## src/rtl/k423_mem_lsu.sv

```systemverilog
// k423_mem_lsu: single-outstanding load/store unit bridging the EX stage to a data memory port.
// Optional misaligned-access trap is built when K423_LSU_MISALIGN_CHK_EN is defined.
module k423_mem_lsu #(
   parameter int unsigned XLEN   = 32,
   parameter int unsigned ADDR_W = 32
) (
   input  logic              clk_i,
   input  logic              rst_i,
   input  logic              ex_vld_i,
   output logic              ex_rdy_o,
   input  logic              ex_load_i,
   input  logic              ex_unsigned_i,
   input  logic [1:0]        ex_size_i,
   input  logic [XLEN/8-1:0] ex_wen_i,
   input  logic [ADDR_W-1:0] ex_addr_i,
   input  logic [XLEN-1:0]   ex_wdata_i,
   input  logic [4:0]        ex_rd_idx_i,
   output logic              mem_req_vld_o,
   input  logic              mem_req_rdy_i,
   output logic [XLEN/8-1:0] mem_req_wen_o,
   output logic [ADDR_W-1:0] mem_req_addr_o,
   output logic [XLEN-1:0]   mem_req_wdata_o,
   input  logic              mem_rsp_vld_i,
   input  logic [XLEN-1:0]   mem_rsp_rdata_i,
   output logic              wb_vld_o,
   output logic [4:0]        wb_rd_idx_o,
   output logic [XLEN-1:0]   wb_data_o,
   output logic              misalign_o
);

   localparam int unsigned NB = XLEN / 8;

   localparam logic [1:0] IDLE = 2'd0;
   localparam logic [1:0] REQ  = 2'd1;
   localparam logic [1:0] RESP = 2'd2;
   localparam logic [1:0] WB   = 2'd3;

   logic [1:0]        state_q, state_d;
   logic              load_q, load_d;
   logic              uns_q, uns_d;
   logic [1:0]        size_q, size_d;
   logic [1:0]        off_q, off_d;
   logic [4:0]        rd_q, rd_d;
   logic [NB-1:0]     wen_q, wen_d;
   logic [ADDR_W-1:0] addr_q, addr_d;
   logic [XLEN-1:0]   wdata_q, wdata_d;
   logic [4:0]        wb_rd_q, wb_rd_d;
   logic [XLEN-1:0]   wb_data_q, wb_data_d;
   logic              accept;
   logic              misaligned;
   logic [XLEN-1:0]   rsp_sh;
   logic [XLEN-1:0]   load_ext;

   assign accept = ex_vld_i & ex_rdy_o;

`ifdef K423_LSU_MISALIGN_CHK_EN
   logic misalign_q, misalign_d;

   assign misaligned = ((ex_size_i == 2'd1) & ex_addr_i[0]) |
                       (ex_size_i[1] & (ex_addr_i[1:0] != 2'd0));
   assign misalign_d = accept & misaligned;

   always_ff @(posedge clk_i) begin
      if (rst_i) misalign_q <= 1'b0;
      else       misalign_q <= misalign_d;
   end

   assign misalign_o = misalign_q & ~rst_i;
`else
   assign misaligned = 1'b0;
   assign misalign_o = 1'b0;
`endif

   // Size 3 falls through to the word case.
   always_comb begin
      rsp_sh = mem_rsp_rdata_i >> {off_q, 3'b000};
      case (size_q)
         2'd0:    load_ext = {{(XLEN-8){~uns_q & rsp_sh[7]}}, rsp_sh[7:0]};
         2'd1:    load_ext = {{(XLEN-16){~uns_q & rsp_sh[15]}}, rsp_sh[15:0]};
         default: load_ext = mem_rsp_rdata_i;
      endcase
   end

   always_comb begin
      state_d   = state_q;
      load_d    = load_q;
      uns_d     = uns_q;
      size_d    = size_q;
      off_d     = off_q;
      rd_d      = rd_q;
      wen_d     = wen_q;
      addr_d    = addr_q;
      wdata_d   = wdata_q;
      wb_rd_d   = wb_rd_q;
      wb_data_d = wb_data_q;
      unique case (state_q)
         IDLE: begin
            if (accept) begin
               load_d  = ex_load_i;
               uns_d   = ex_unsigned_i;
               size_d  = ex_size_i;
               off_d   = ex_addr_i[1:0];
               rd_d    = ex_rd_idx_i;
               wen_d   = ex_load_i ? '0 : (ex_wen_i << ex_addr_i[1:0]);
               addr_d  = {ex_addr_i[ADDR_W-1:2], 2'b00};
               wdata_d = ex_wdata_i << {ex_addr_i[1:0], 3'b000};
               if (!misaligned) state_d = REQ;
            end
         end
         REQ: begin
            if (mem_req_rdy_i) state_d = load_q ? RESP : IDLE;
         end
         RESP: begin
            if (mem_rsp_vld_i) begin
               state_d   = WB;
               wb_rd_d   = rd_q;
               wb_data_d = load_ext;
            end
         end
         WB:      state_d = IDLE;
         default: state_d = IDLE;
      endcase
   end

   always_ff @(posedge clk_i) begin
      if (rst_i) begin
         state_q   <= IDLE;
         load_q    <= 1'b0;
         uns_q     <= 1'b0;
         size_q    <= 2'd0;
         off_q     <= 2'd0;
         rd_q      <= 5'd0;
         wen_q     <= '0;
         addr_q    <= '0;
         wdata_q   <= '0;
         wb_rd_q   <= 5'd0;
         wb_data_q <= '0;
      end else begin
         state_q   <= state_d;
         load_q    <= load_d;
         uns_q     <= uns_d;
         size_q    <= size_d;
         off_q     <= off_d;
         rd_q      <= rd_d;
         wen_q     <= wen_d;
         addr_q    <= addr_d;
         wdata_q   <= wdata_d;
         wb_rd_q   <= wb_rd_d;
         wb_data_q <= wb_data_d;
      end
   end

   // Outputs are forced low for the whole reset window, not just after the first edge.
   assign ex_rdy_o        = ~rst_i & (state_q == IDLE);
   assign mem_req_vld_o   = ~rst_i & (state_q == REQ);
   assign mem_req_wen_o   = rst_i ? '0 : wen_q;
   assign mem_req_addr_o  = rst_i ? '0 : addr_q;
   assign mem_req_wdata_o = rst_i ? '0 : wdata_q;
   assign wb_vld_o        = ~rst_i & (state_q == WB) & (wb_rd_q != 5'd0);
   assign wb_rd_idx_o     = rst_i ? 5'd0 : wb_rd_q;
   assign wb_data_o       = rst_i ? '0 : wb_data_q;

endmodule

```

## config.mk

```make
export PLATFORM = asap7
export DESIGN_NAME = k423_mem_lsu
export DESIGN_NICKNAME = d
export VERILOG_FILES = /design/src/rtl/k423_mem_lsu.sv
export SDC_FILE = /design/constraint.sdc
export NUM_CORES = 1
export LEC_CHECK = 0
export BUFFER_PORTS_ARGS = -buffer_cell BUFx2_ASAP7_75t_R
export CAP_MARGIN = 5
export CORE_MARGIN = 1
export CORE_UTILIZATION = 40
export CORNER = BC
export CTS_BUF_LIST = BUFx2_ASAP7_75t_R BUFx4_ASAP7_75t_R BUFx8_ASAP7_75t_R
export DETAILED_ROUTE_END_ITERATION = 6
export HOLD_SLACK_MARGIN = 10.0
export PLACE_DENSITY = 0.69
export REMOVE_ABC_BUFFERS = 1
export SKIP_LAST_GASP = 1
export SLEW_MARGIN = 25
export SYNTH_ARGS = -nofsm -noshare
export SYNTH_HDL_FRONTEND = slang
export SYNTH_SLANG_ARGS = --single-unit
```

## constraint.sdc

```tcl
# times in ps, capacitances in fF
create_clock -name clk_i -period 210 [get_ports clk_i]
set_input_delay 10.5 -clock clk_i [delete_from_list [all_inputs] [get_ports clk_i]]
set_output_delay 10.5 -clock clk_i [all_outputs]
set_load 0.5 [all_outputs]
```

==> results.py, run 1 <==
metrics = {
    "sta": {
        "finClkSkew_ps": 3.52,
        "worst_pin_slew_ps": 123,
        "max_slew_margin_pct": 61.7,
        "setup_viol": 0,
        "fmax_mhz": 4930,
        "rsz0062_at_grt": "no",
        "setup_tns_ps": 0,
        "drv_slew": 0,
        "period_share_pct": 96.5,
        "hold_viol": 0,
        "fin_crit_ps": 203,
    },
    "die": {
        "initial_core_util_pct": 40.4,
        "die_h_um": 16.9,
        "core_area_um2": 221,
        "dieArea_um2": 287,
        "ioPinCount": 223,
        "fp.dieW_um": 16.9,
        "rows": 55,
    },
    "run": {
        "drv_cap": 0,
    },
    "layout": {
        "fin_util_pct": 61.9,
        "multiInputGateArea_um2": 49.2,
        "nNetsFinal": 1381,
        "syn_to_final_growth_pct": 53.2,
        "layout_common_cells": "572 x BUFx2, 116 x DFFHQNx1, 112 x NOR2x1",
        "final_common_cell": "BUFx2",
        "drive_gt1_share_pct": 64.8,
        "fill_cells": 1043,
        "final-seq-area_um2": 33.8,
        "n_antenna_cell": 0,
    },
    "power": {
        "switching_share_pct": 26.5,
        "power.share.combinational_pct": 24.4,
        "p_leak_nw": 89.3,
        "power.switching_mw": 0.600,
        "power_density_nw_per_um2": 16500,
        "p_clk_share_pct": 35.0,
        "intPower_mw": 1.66,
        "p_seq_share_pct": 40.6,
        "vdd_drop_max_mv": 7.42,
    },
    "critical_path": {
        "cp_top_family": "compound AO/OA/AOI/OAI gates",
        "timing.rr.end": "wb_data_q[30]",
        "cp_num_buf_inv": 1,
        "worstSetupPathType": "flip-flop to flip-flop",
        "worst_path_largest_cell_delay_ps": 60,
        "arrival_ps": 255,
        "r2r_slack_ps": 7,
        "crit_path_end_kind": "flip-flop",
        "critical_path_required_ps": 262,
        "crit_slowest_cell": "DFFHQNx1",
        "timing.rr.start": "off_q[0]",
        "crit_chain": "INVx3 -> AO21x1 -> AO222x2 -> AO21x2 -> OA22x2",
        "worst-r2r-cell-count": 5,
        "path_max_fanout": 16,
        "startpoint_type": "flip-flop",
    },
    "drt": {
        "dr.pass1.iters": 4,
        "ant_nets": 0,
        "vias_per_cell": 6.41,
        "routed_wl_mm": 2.61,
        "drt_iter0_markers": 166,
        "wl_per_cell_um": 1.88,
        "drcViolationCount": 0,
        "num_vias": 8906,
    },
    "synth": {
        "synth_comb_area_leader": "simple AND/OR/NAND/NOR gates",
        "yosys.area_share.adder_pct": 0,
        "synth.distinct_cells": 33,
        "syn_area_um2": 89.3,
        "ys_ff_latch": 116,
        "yosys_warnings": 1,
        "yosys.area_share.simple_pct": 27.7,
        "synthCells": 706,
        "yosysTopAreaCellShare_pct": 37.9,
        "synth_compound_gate_area_share_pct": 27.3,
        "yosysSeqAreaShare_pct": 37.9,
        "synth.area.top_cells": "DFFHQNx1 38%, NOR2x1 11%, AND2x2 8.7%, AO21x1 7.3%, OA22x2 4.6%",
        "postSynthAreaPerCell_um2": 0.127,
        "synth_largest_area_cell": "DFFHQNx1",
        "synthXorXnorAreaFrac_pct": 0,
    },
    "cts": {
        "cts_tree": "built",
        "htreeDepth": 4,
        "clock_path_buffers": 2,
        "clkLatencyLatePin_ps": 56,
        "cts_setup_buffers": 0,
        "cts_root_buffer": "BUFx4",
        "clock_sinks": 116,
        "clk_pin_slew_worst_paths_ps": 12,
        "cts_buffers": 17,
    },
    "placement": {
        "portBuffers": 219,
        "place.detailed.hpwl_mm": 1.67,
        "gp_congestion": 0.567,
    },
    "min_path": {
        "holdPathStages": 5,
        "hold_start": "mem_rsp_rdata_i[3]",
        "hp-class": "input port to flip-flop",
        "worstHoldEndpoint": "wb_data_q[3]",
    },
    "status": {
        "outcome": "complete, no violations",
    },
    "grt": {
        "gr-usage-m3_pct": 18.8,
        "grt_pass1_vias": 7740,
        "grt_overflow": 0,
        "grt_max_degree": 43,
        "grt-busiest-layer": "M2",
        "use_m4_pct": 4.65,
        "grt_pass1_wl_mm": 3.72,
        "grt_usage_pct": 10.0,
        "grt.m2_usage_pct": 23.3,
    },
}
[layout make-up]
| cell class | instances | share of cell area [%] |
|---|---|---|
| clock buffers | 23 | 2.59 |
| clock inverters | 8 | 0.469 |
| inverters | 33 | 1.09 |
| multi-input cells | 495 | 35.9 |
| flip-flops and latches | 116 | 24.7 |
| well taps | 110 | 2.34 |
| tie cells | 3 | 0.0959 |
| repair buffers | 601 | 32.8 |
[worst max path at each step]
stage / to / from / cells after the start / slack [ps]
global route: wb_data_q[15] / off_q[0] / 6 / 3
floorplan: wdata_q[16] / state_q[1] / 4 / -62
detailed placement: wb_data_q[30] / off_q[0] / 5 / 11
CTS: wb_data_q[5] / off_q[0] / 8 / 11
finish: wb_data_q[30] / off_q[0] / 5 / 7
global placement: wb_data_q[30] / off_q[0] / 5 / 12
[stage by stage]
stage	cell area, um2	worst slack, ps	hold WS (ps)	cells	power [mW]
after CTS	127	11.2	-17.3	1248	2.20
after floorplan	84.6	-61.6	5.23	647	1.19
after global placement	107	12.2	27.2	1008	1.35
final	137	7.29	12.4	1389	2.26
after global routing	137	3.18	10.0	1389	2.32
after detailed placement	107	10.7	27.1	1008	1.35
[tightest hold or removal path, cell delays in order]
cell and delay [ps]:
BUFx2 11, BUFx2 14, BUFx2 14, AO32x1 16, OR2x2 15
[cells by family after synthesis]
group,after synthesis
other cells,1
flops,116
buf+inv,94
compound gates,215
simple gates,280
[flip-flops by register name, summed over array words and instances, names as in the netlist]
signal,count
wb_data_q,32
rd_q,5
addr_q,30
load_q,1
state_q,2
wen_q,4
size_q,2
off_q,2
wb_rd_q,5
wdata_q,32
uns_q,1
[metal layers]
| metal | wire length (um) | up-vias | part of all wire [%] |
|---|---|---|---|
| M1 | - | 3529 | - |
| M2 | 939 | 4576 | 36 |
| M3 | 1220 | 694 | 47 |
| M4 | 364 | 107 | 14 |
| M5 | 88 | 0 | 3.4 |
| M6 | 0 | 0 | 0 |
| M7 | 0 | - | 0 |
[power by group through the flow]
stage | combinational, mW | sequential [mW] | clock [mW]
2_1_floorplan | 0.239 | 0.950 | 0
3_3_place_gp | 0.403 | 0.943 | 0
3_5_place_dp | 0.403 | 0.943 | 0
4_1_cts | 0.486 | 0.919 | 0.798
5_1_grt | 0.573 | 0.920 | 0.828
6_report | 0.551 | 0.919 | 0.791
[Yosys cell counts (all sizes together)]
library cell	instances
AO211	2
AND4	2
AO21	76
AND2	89
AO222	1
OAI21	3
OR4	2
DFFHQN	116
OR2	17
OA31	1
OA21	19
TIELO	1
AO221	15
OR3	12
AND5	1
NAND2	31
OR5	1
AOI21	18
AO22	10
BUF	61
AO32	7
OA22	28
OA211	35
INV	33
AND3	13
NOR2	112
[repair_timing]
action	4_1_cts	5_1_grt
gates resized for setup	0	0
hold endpoints to repair	116	72
hold buffers	209	141
No activity file was read; power rests on OpenSTA's default activity.
==> inputs of run 2 (changes only) <==
--- a/config.mk
+++ b/config.mk
@@ -14,6 +14,7 @@
 export DETAILED_ROUTE_END_ITERATION = 6
 export HOLD_SLACK_MARGIN = 10.0
 export PLACE_DENSITY = 0.69
+export RECOVER_POWER = 25
 export REMOVE_ABC_BUFFERS = 1
 export SKIP_LAST_GASP = 1
 export SLEW_MARGIN = 25
==> results.py, run 2 (synthesis gave the netlist of run 1 again) <==
metrics = {
    "critical_path": {
        "worst-r2r-cell-count": 5,
        "timing.rr.start": "off_q[0]",
        "crit_path_end_kind": "flip-flop",
        "cp_num_buf_inv": 1,
        "critical_path_required_ps": 262,
        "critPathLaunch": "off_q[0]",
        "r2r_slack_ps": 7,
        "crit_slowest_cell": "DFFHQNx1",
        "crit_chain": "INVx3 -> AO21x1 -> AO222x2 -> AO21x2 -> OA22x2",
        "worst_path_largest_cell_delay_ps": 60,
        "arrival_ps": 255,
        "startpoint_type": "flip-flop",
        "cp_top_family": "compound AO/OA/AOI/OAI gates",
        "path_max_fanout": 16,
        "worstSetupPathType": "flip-flop to flip-flop",
        "timing.rr.end": "wb_data_q[30]",
    },
    "min_path": {
        "hold_start": "mem_rsp_rdata_i[3]",
        "holdPathStages": 5,
        "hp-class": "input port to flip-flop",
        "worstHoldEndpoint": "wb_data_q[3]",
    },
    "layout": {
        "layout_common_cells": "575 x BUFx2, 116 x DFFHQNx1, 112 x NOR2x1",
        "final_common_cell": "BUFx2",
        "drive_gt1_share_pct": 64.8,
        "nNetsFinal": 1381,
        "design_area_um2": 137,
        "fin_util_pct": 61.8,
        "fill_cells": 1046,
        "multiInputGateArea_um2": 49.2,
        "n_antenna_cell": 0,
        "final-seq-area_um2": 33.8,
        "syn_to_final_growth_pct": 53.2,
        "top_regs": "wb_data_q (32), wdata_q (32), addr_q (30)",
    },
    "cts": {
        "cts_root_buffer": "BUFx4",
        "htreeDepth": 4,
        "ctsHoldBuffers": 209,
        "cts_buffers": 17,
        "clk_pin_slew_worst_paths_ps": 12,
        "clock_sinks": 116,
        "cts_tree": "built",
        "clkLatencyLatePin_ps": 56,
        "ctsResizeCount": 0,
        "cts_setup_buffers": 0,
        "clock_path_buffers": 2,
    },
    "sta": {
        "hold_viol": 0,
        "finClkSkew_ps": 3.52,
        "setup_tns_ps": 0,
        "fin_crit_ps": 203,
        "period_share_pct": 96.5,
        "fmax_mhz": 4930,
        "rsz0062_at_grt": "no",
        "drv_slew": 0,
        "max_slew_margin_pct": 53.7,
        "hold_slack_ps": 12.4,
        "worst_pin_slew_ps": 148,
        "setup_viol": 0,
    },
    "drt": {
        "drcViolationCount": 0,
        "wl_per_cell_um": 1.88,
        "drt_iter0_markers": 166,
        "routed_wl_mm": 2.61,
        "vias_per_cell": 6.41,
        "wl_m4_um": 364,
        "ant_nets": 0,
        "num_vias": 8906,
        "dr.pass1.iters": 4,
        "dr_wl_m3_mm": 1.22,
        "wl_m2_um": 940,
    },
    "die": {
        "core_area_um2": 221,
        "die_h_um": 16.9,
        "ioPinCount": 223,
        "initial_core_util_pct": 40.4,
        "dieArea_um2": 287,
        "rows": 55,
        "fp.dieW_um": 16.9,
    },
    "grt": {
        "grt_usage_pct": 10.0,
        "grt_overflow": 0,
        "grt_pass1_wl_mm": 3.72,
        "grt_max_degree": 43,
        "grt_pass1_vias": 7740,
    },
    "power": {
        "power_density_nw_per_um2": 16500,
        "vdd_drop_max_mv": 7.42,
        "p_leak_nw": 89.2,
    },
    "placement": {
        "gp_congestion": 0.567,
        "dpl_cell_area_um2": 107,
        "place.detailed.hpwl_mm": 1.67,
        "portBuffers": 219,
    },
    "status": {
        "outcome": "complete, no violations",
    },
    "run": {
        "drv_cap": 0,
    },
}
-- run 2: cell count changes in the layout (fill, tap and decap cells not counted) --
cell / previous run / this run
BUFx2: 572 / 575
BUFx3: 23 / 20
-- run 2: worst max path at each step --
stage,end,cells past startpoint
3_5_place_dp,wb_data_q[30],5
5_1_grt,wb_data_q[15],6
6_report,wb_data_q[30],5
3_3_place_gp,wb_data_q[30],5
4_1_cts,wb_data_q[5],8
2_1_floorplan,wdata_q[16],4
-- run 2: power by group --
| group | internal, mW | leakage, nW | switching, mW | total, mW |
|---|---|---|---|---|
| Sequential | 0.894 | 18.9 | 0.0241 | 0.919 |
| Combinational | 0.322 | 66.8 | 0.229 | 0.551 |
| Clock | 0.443 | 3.45 | 0.348 | 0.791 |
-- run 2: final cells by class --
class	count	area share [%]
clock buffer	23	2.59
clock inverter	8	0.469
inverter	33	1.09
multi-input combinational	495	35.9
sequential	116	24.7
tap	110	2.34
tie	3	0.0959
timing repair buffer	601	32.8
-- run 2: worst register-to-register path, stage delays in order, from the launching register on --
cell and delay [ps]:
DFFHQNx1 60, INVx3 21, AO21x1 25, AO222x2 30
AO21x2 31, OA22x2 32
-- run 2: per-layer routing --
layer	global-route usage [%]	vias up	part of all wire, %
M7	0	-	0
M6	0	0	0
M5	2.65	0	3.4
M4	4.65	107	14
M3	18.8	694	47
M2	23.3	4576	36
M1	-	3529	-
-- run 2: metrics by stage --
step	cells	setup slack, ps	power [mW]
2_1_floorplan	647	-61.6	1.19
3_3_place_gp	1008	12.2	1.35
3_5_place_dp	1008	10.7	1.35
4_1_cts	1248	11.2	2.20
5_1_grt	1389	3.18	2.32
6_report	1389	7.31	2.26
==> inputs of run 3 (changes only) <==
--- a/config.mk
+++ b/config.mk
@@ -15,7 +15,6 @@
 export HOLD_SLACK_MARGIN = 10.0
 export PLACE_DENSITY = 0.69
 export RECOVER_POWER = 25
-export REMOVE_ABC_BUFFERS = 1
 export SKIP_LAST_GASP = 1
 export SLEW_MARGIN = 25
 export SYNTH_ARGS = -nofsm -noshare
==> constraint.sdc (replaced) <==
# times in ps, capacitances in fF
create_clock -name clk_i -period 190 [get_ports clk_i]
set_input_delay 9.5 -clock clk_i [delete_from_list [all_inputs] [get_ports clk_i]]
set_output_delay 9.5 -clock clk_i [all_outputs]
set_load 0.5 [all_outputs]
==> results.py, run 3 (synthesis gave the netlist of run 1 again) <==
metrics = {
    "status": {
        "outcome": "complete, no violations",
    },
    "placement": {
        "dpl_cell_area_um2": 108,
        "place.detailed.hpwl_mm": 1.71,
        "portBuffers": 219,
        "gp_congestion": 0.569,
    },
    "sta": {
        "fin_crit_ps": 187,
        "setup_tns_ps": 0,
        "setup_viol": 0,
        "hold_slack_ps": 11.8,
        "finClkSkew_ps": 4.11,
        "worst_pin_slew_ps": 177,
        "hold_viol": 0,
        "period_share_pct": 98.2,
        "drv_slew": 0,
        "fmax_mhz": 5360,
        "rsz0062_at_grt": "yes",
        "max_slew_margin_pct": 44.5,
    },
    "critical_path": {
        "crit_path_end_kind": "flip-flop",
        "arrival_ps": 236,
        "r2r_slack_ps": 3,
        "timing.rr.start": "state_q[1]",
        "critical_path_required_ps": 239,
        "worstSetupPathType": "flip-flop to flip-flop",
        "startpoint_type": "flip-flop",
        "path_max_fanout": 13,
        "critPathLaunch": "state_q[1]",
        "worst-r2r-cell-count": 7,
        "timing.rr.end": "wen_q[1]",
    },
    "grt": {
        "grt_pass1_vias": 7829,
        "grt_max_degree": 57,
        "grt_usage_pct": 10.2,
        "grt_overflow": 0,
        "grt_pass1_wl_mm": 3.76,
    },
    "min_path": {
        "hp-class": "input port to flip-flop",
        "holdPathStages": 6,
        "hold_start": "ex_load_i",
        "worstHoldEndpoint": "wen_q[2]",
    },
    "cts": {
        "clkLatencyLatePin_ps": 58,
        "htreeDepth": 4,
        "cts_tree": "built",
        "clock_sinks": 116,
        "cts_root_buffer": "BUFx4",
        "cts_buffers": 17,
        "clk_pin_slew_worst_paths_ps": 14,
        "clock_path_buffers": 2,
    },
    "die": {
        "fp.dieW_um": 16.9,
        "initial_core_util_pct": 40.4,
        "dieArea_um2": 287,
        "rows": 55,
        "core_area_um2": 221,
        "die_h_um": 16.9,
        "ioPinCount": 223,
    },
    "power": {
        "p_leak_nw": 91.0,
        "p_clk_share_pct": 36.7,
        "power_mw": 2.59,
        "intPower_mw": 1.83,
        "power_density_nw_per_um2": 18500,
        "vdd_drop_max_mv": 7.78,
        "power.share.combinational_pct": 24.3,
        "switching_share_pct": 29.3,
        "power.switching_mw": 0.761,
        "p_seq_share_pct": 39.1,
    },
    "drt": {
        "drcViolationCount": 0,
        "dr.pass1.iters": 4,
        "wl_m2_um": 933,
        "routed_wl_mm": 2.69,
        "dr_wl_m3_mm": 1.34,
        "wl_per_cell_um": 1.90,
        "num_vias": 9095,
        "drt_iter0_markers": 248,
        "wl_m4_um": 258,
        "vias_per_cell": 6.43,
        "ant_nets": 0,
    },
    "layout": {
        "syn_to_final_growth_pct": 56.8,
        "design_area_um2": 140,
        "n_antenna_cell": 0,
        "top_regs": "wb_data_q (32), wdata_q (32), addr_q (30)",
        "nNetsFinal": 1405,
        "drive_gt1_share_pct": 65.6,
        "final_common_cell": "BUFx2",
        "layout_common_cells": "586 x BUFx2, 114 x DFFHQNx1, 112 x NOR2x1",
    },
    "run": {
        "drv_cap": 0,
    },
}
-- run 3: cell count changes in the layout (fill, tap and decap cells not counted), moves of 2 or more --
cell | before | now
CKINVDCx5p33 | 0 | 2
DFFHQNx1 | 116 | 114
DFFHQNx2 | 0 | 2
INVx3 | 5 | 2
INVx6 | 0 | 3
BUFx2 | 575 | 586
CKINVDCx6p67 | 0 | 2
BUFx3 | 20 | 25
BUFx6f | 10 | 13
-- run 3: critical path, stage by stage (launching register included) --
cell and delay [ps]:
DFFHQNx2 49, AND3x4 25, NAND2x2 14, BUFx6f 22, OR4x1 26, BUFx2 14
NAND2x1 7, BUFx2 13
-- run 3: how the worst max path moves through the flow --
stage	to	slack (ps)	depth (start not counted)
5_1_grt	wen_q[1]	-0.3	7
3_5_place_dp	wb_data_q[30]	0.2	5
4_1_cts	wb_data_q[30]	1	5
6_report	wen_q[1]	3	7
2_1_floorplan	wb_data_q[5]	3	7
3_3_place_gp	wb_data_q[30]	2	5
-- run 3: area by class of cell --
| type | count | area, um2 |
|---|---|---|
| sequential | 116 | 33.9 |
| clock buffer | 18 | 3.08 |
| tie | 3 | 0.131 |
| tap | 110 | 3.21 |
| inverter | 33 | 1.49 |
| timing repair buffer | 624 | 46.8 |
| multi-input combinational | 496 | 49.3 |
| fill | 1064 | 81.2 |
| clock inverter | 14 | 2.30 |
-- run 3: per-layer routing --
layer,track usage [%],share of wire [%],vias to the layer above
M5,4.00,5.6,0
M1,-,-,3580
M3,20.4,50,641
M2,21.8,35,4680
M4,3.79,9.6,194
M7,0,0,-
M6,0,0,0
-- run 3: metrics by stage --
| stage | worst slack (ps) | std cells | util, % |
|---|---|---|---|
| after floorplan | 3.22 | 708 | - |
| after global placement | 1.92 | 1011 | 48.6 |
| after detailed placement | 0.196 | 1011 | 48.6 |
| after CTS | 1.15 | 1253 | 58.0 |
| after global routing | -0.282 | 1414 | 63.3 |
| final | 3.33 | 1414 | 63.3 |
-- run 3: timing repair --
action / CTS / global route
setup endpoints to repair: 0 / 25
setup buffers: 0 / 2
hold endpoints to repair: 116 / 88
resized for setup: 0 / 2
hold buffers: 210 / 158
-- run 3: power by group through the flow --
| stage | registers (mW) | logic, mW | clock network, mW |
|---|---|---|---|
| 2_1_floorplan | 1.04 | 0.327 | 0 |
| 3_3_place_gp | 1.04 | 0.448 | 0 |
| 3_5_place_dp | 1.04 | 0.448 | 0 |
| 4_1_cts | 1.01 | 0.545 | 0.956 |
| 5_1_grt | 1.02 | 0.653 | 0.985 |
| 6_report | 1.01 | 0.629 | 0.951 |
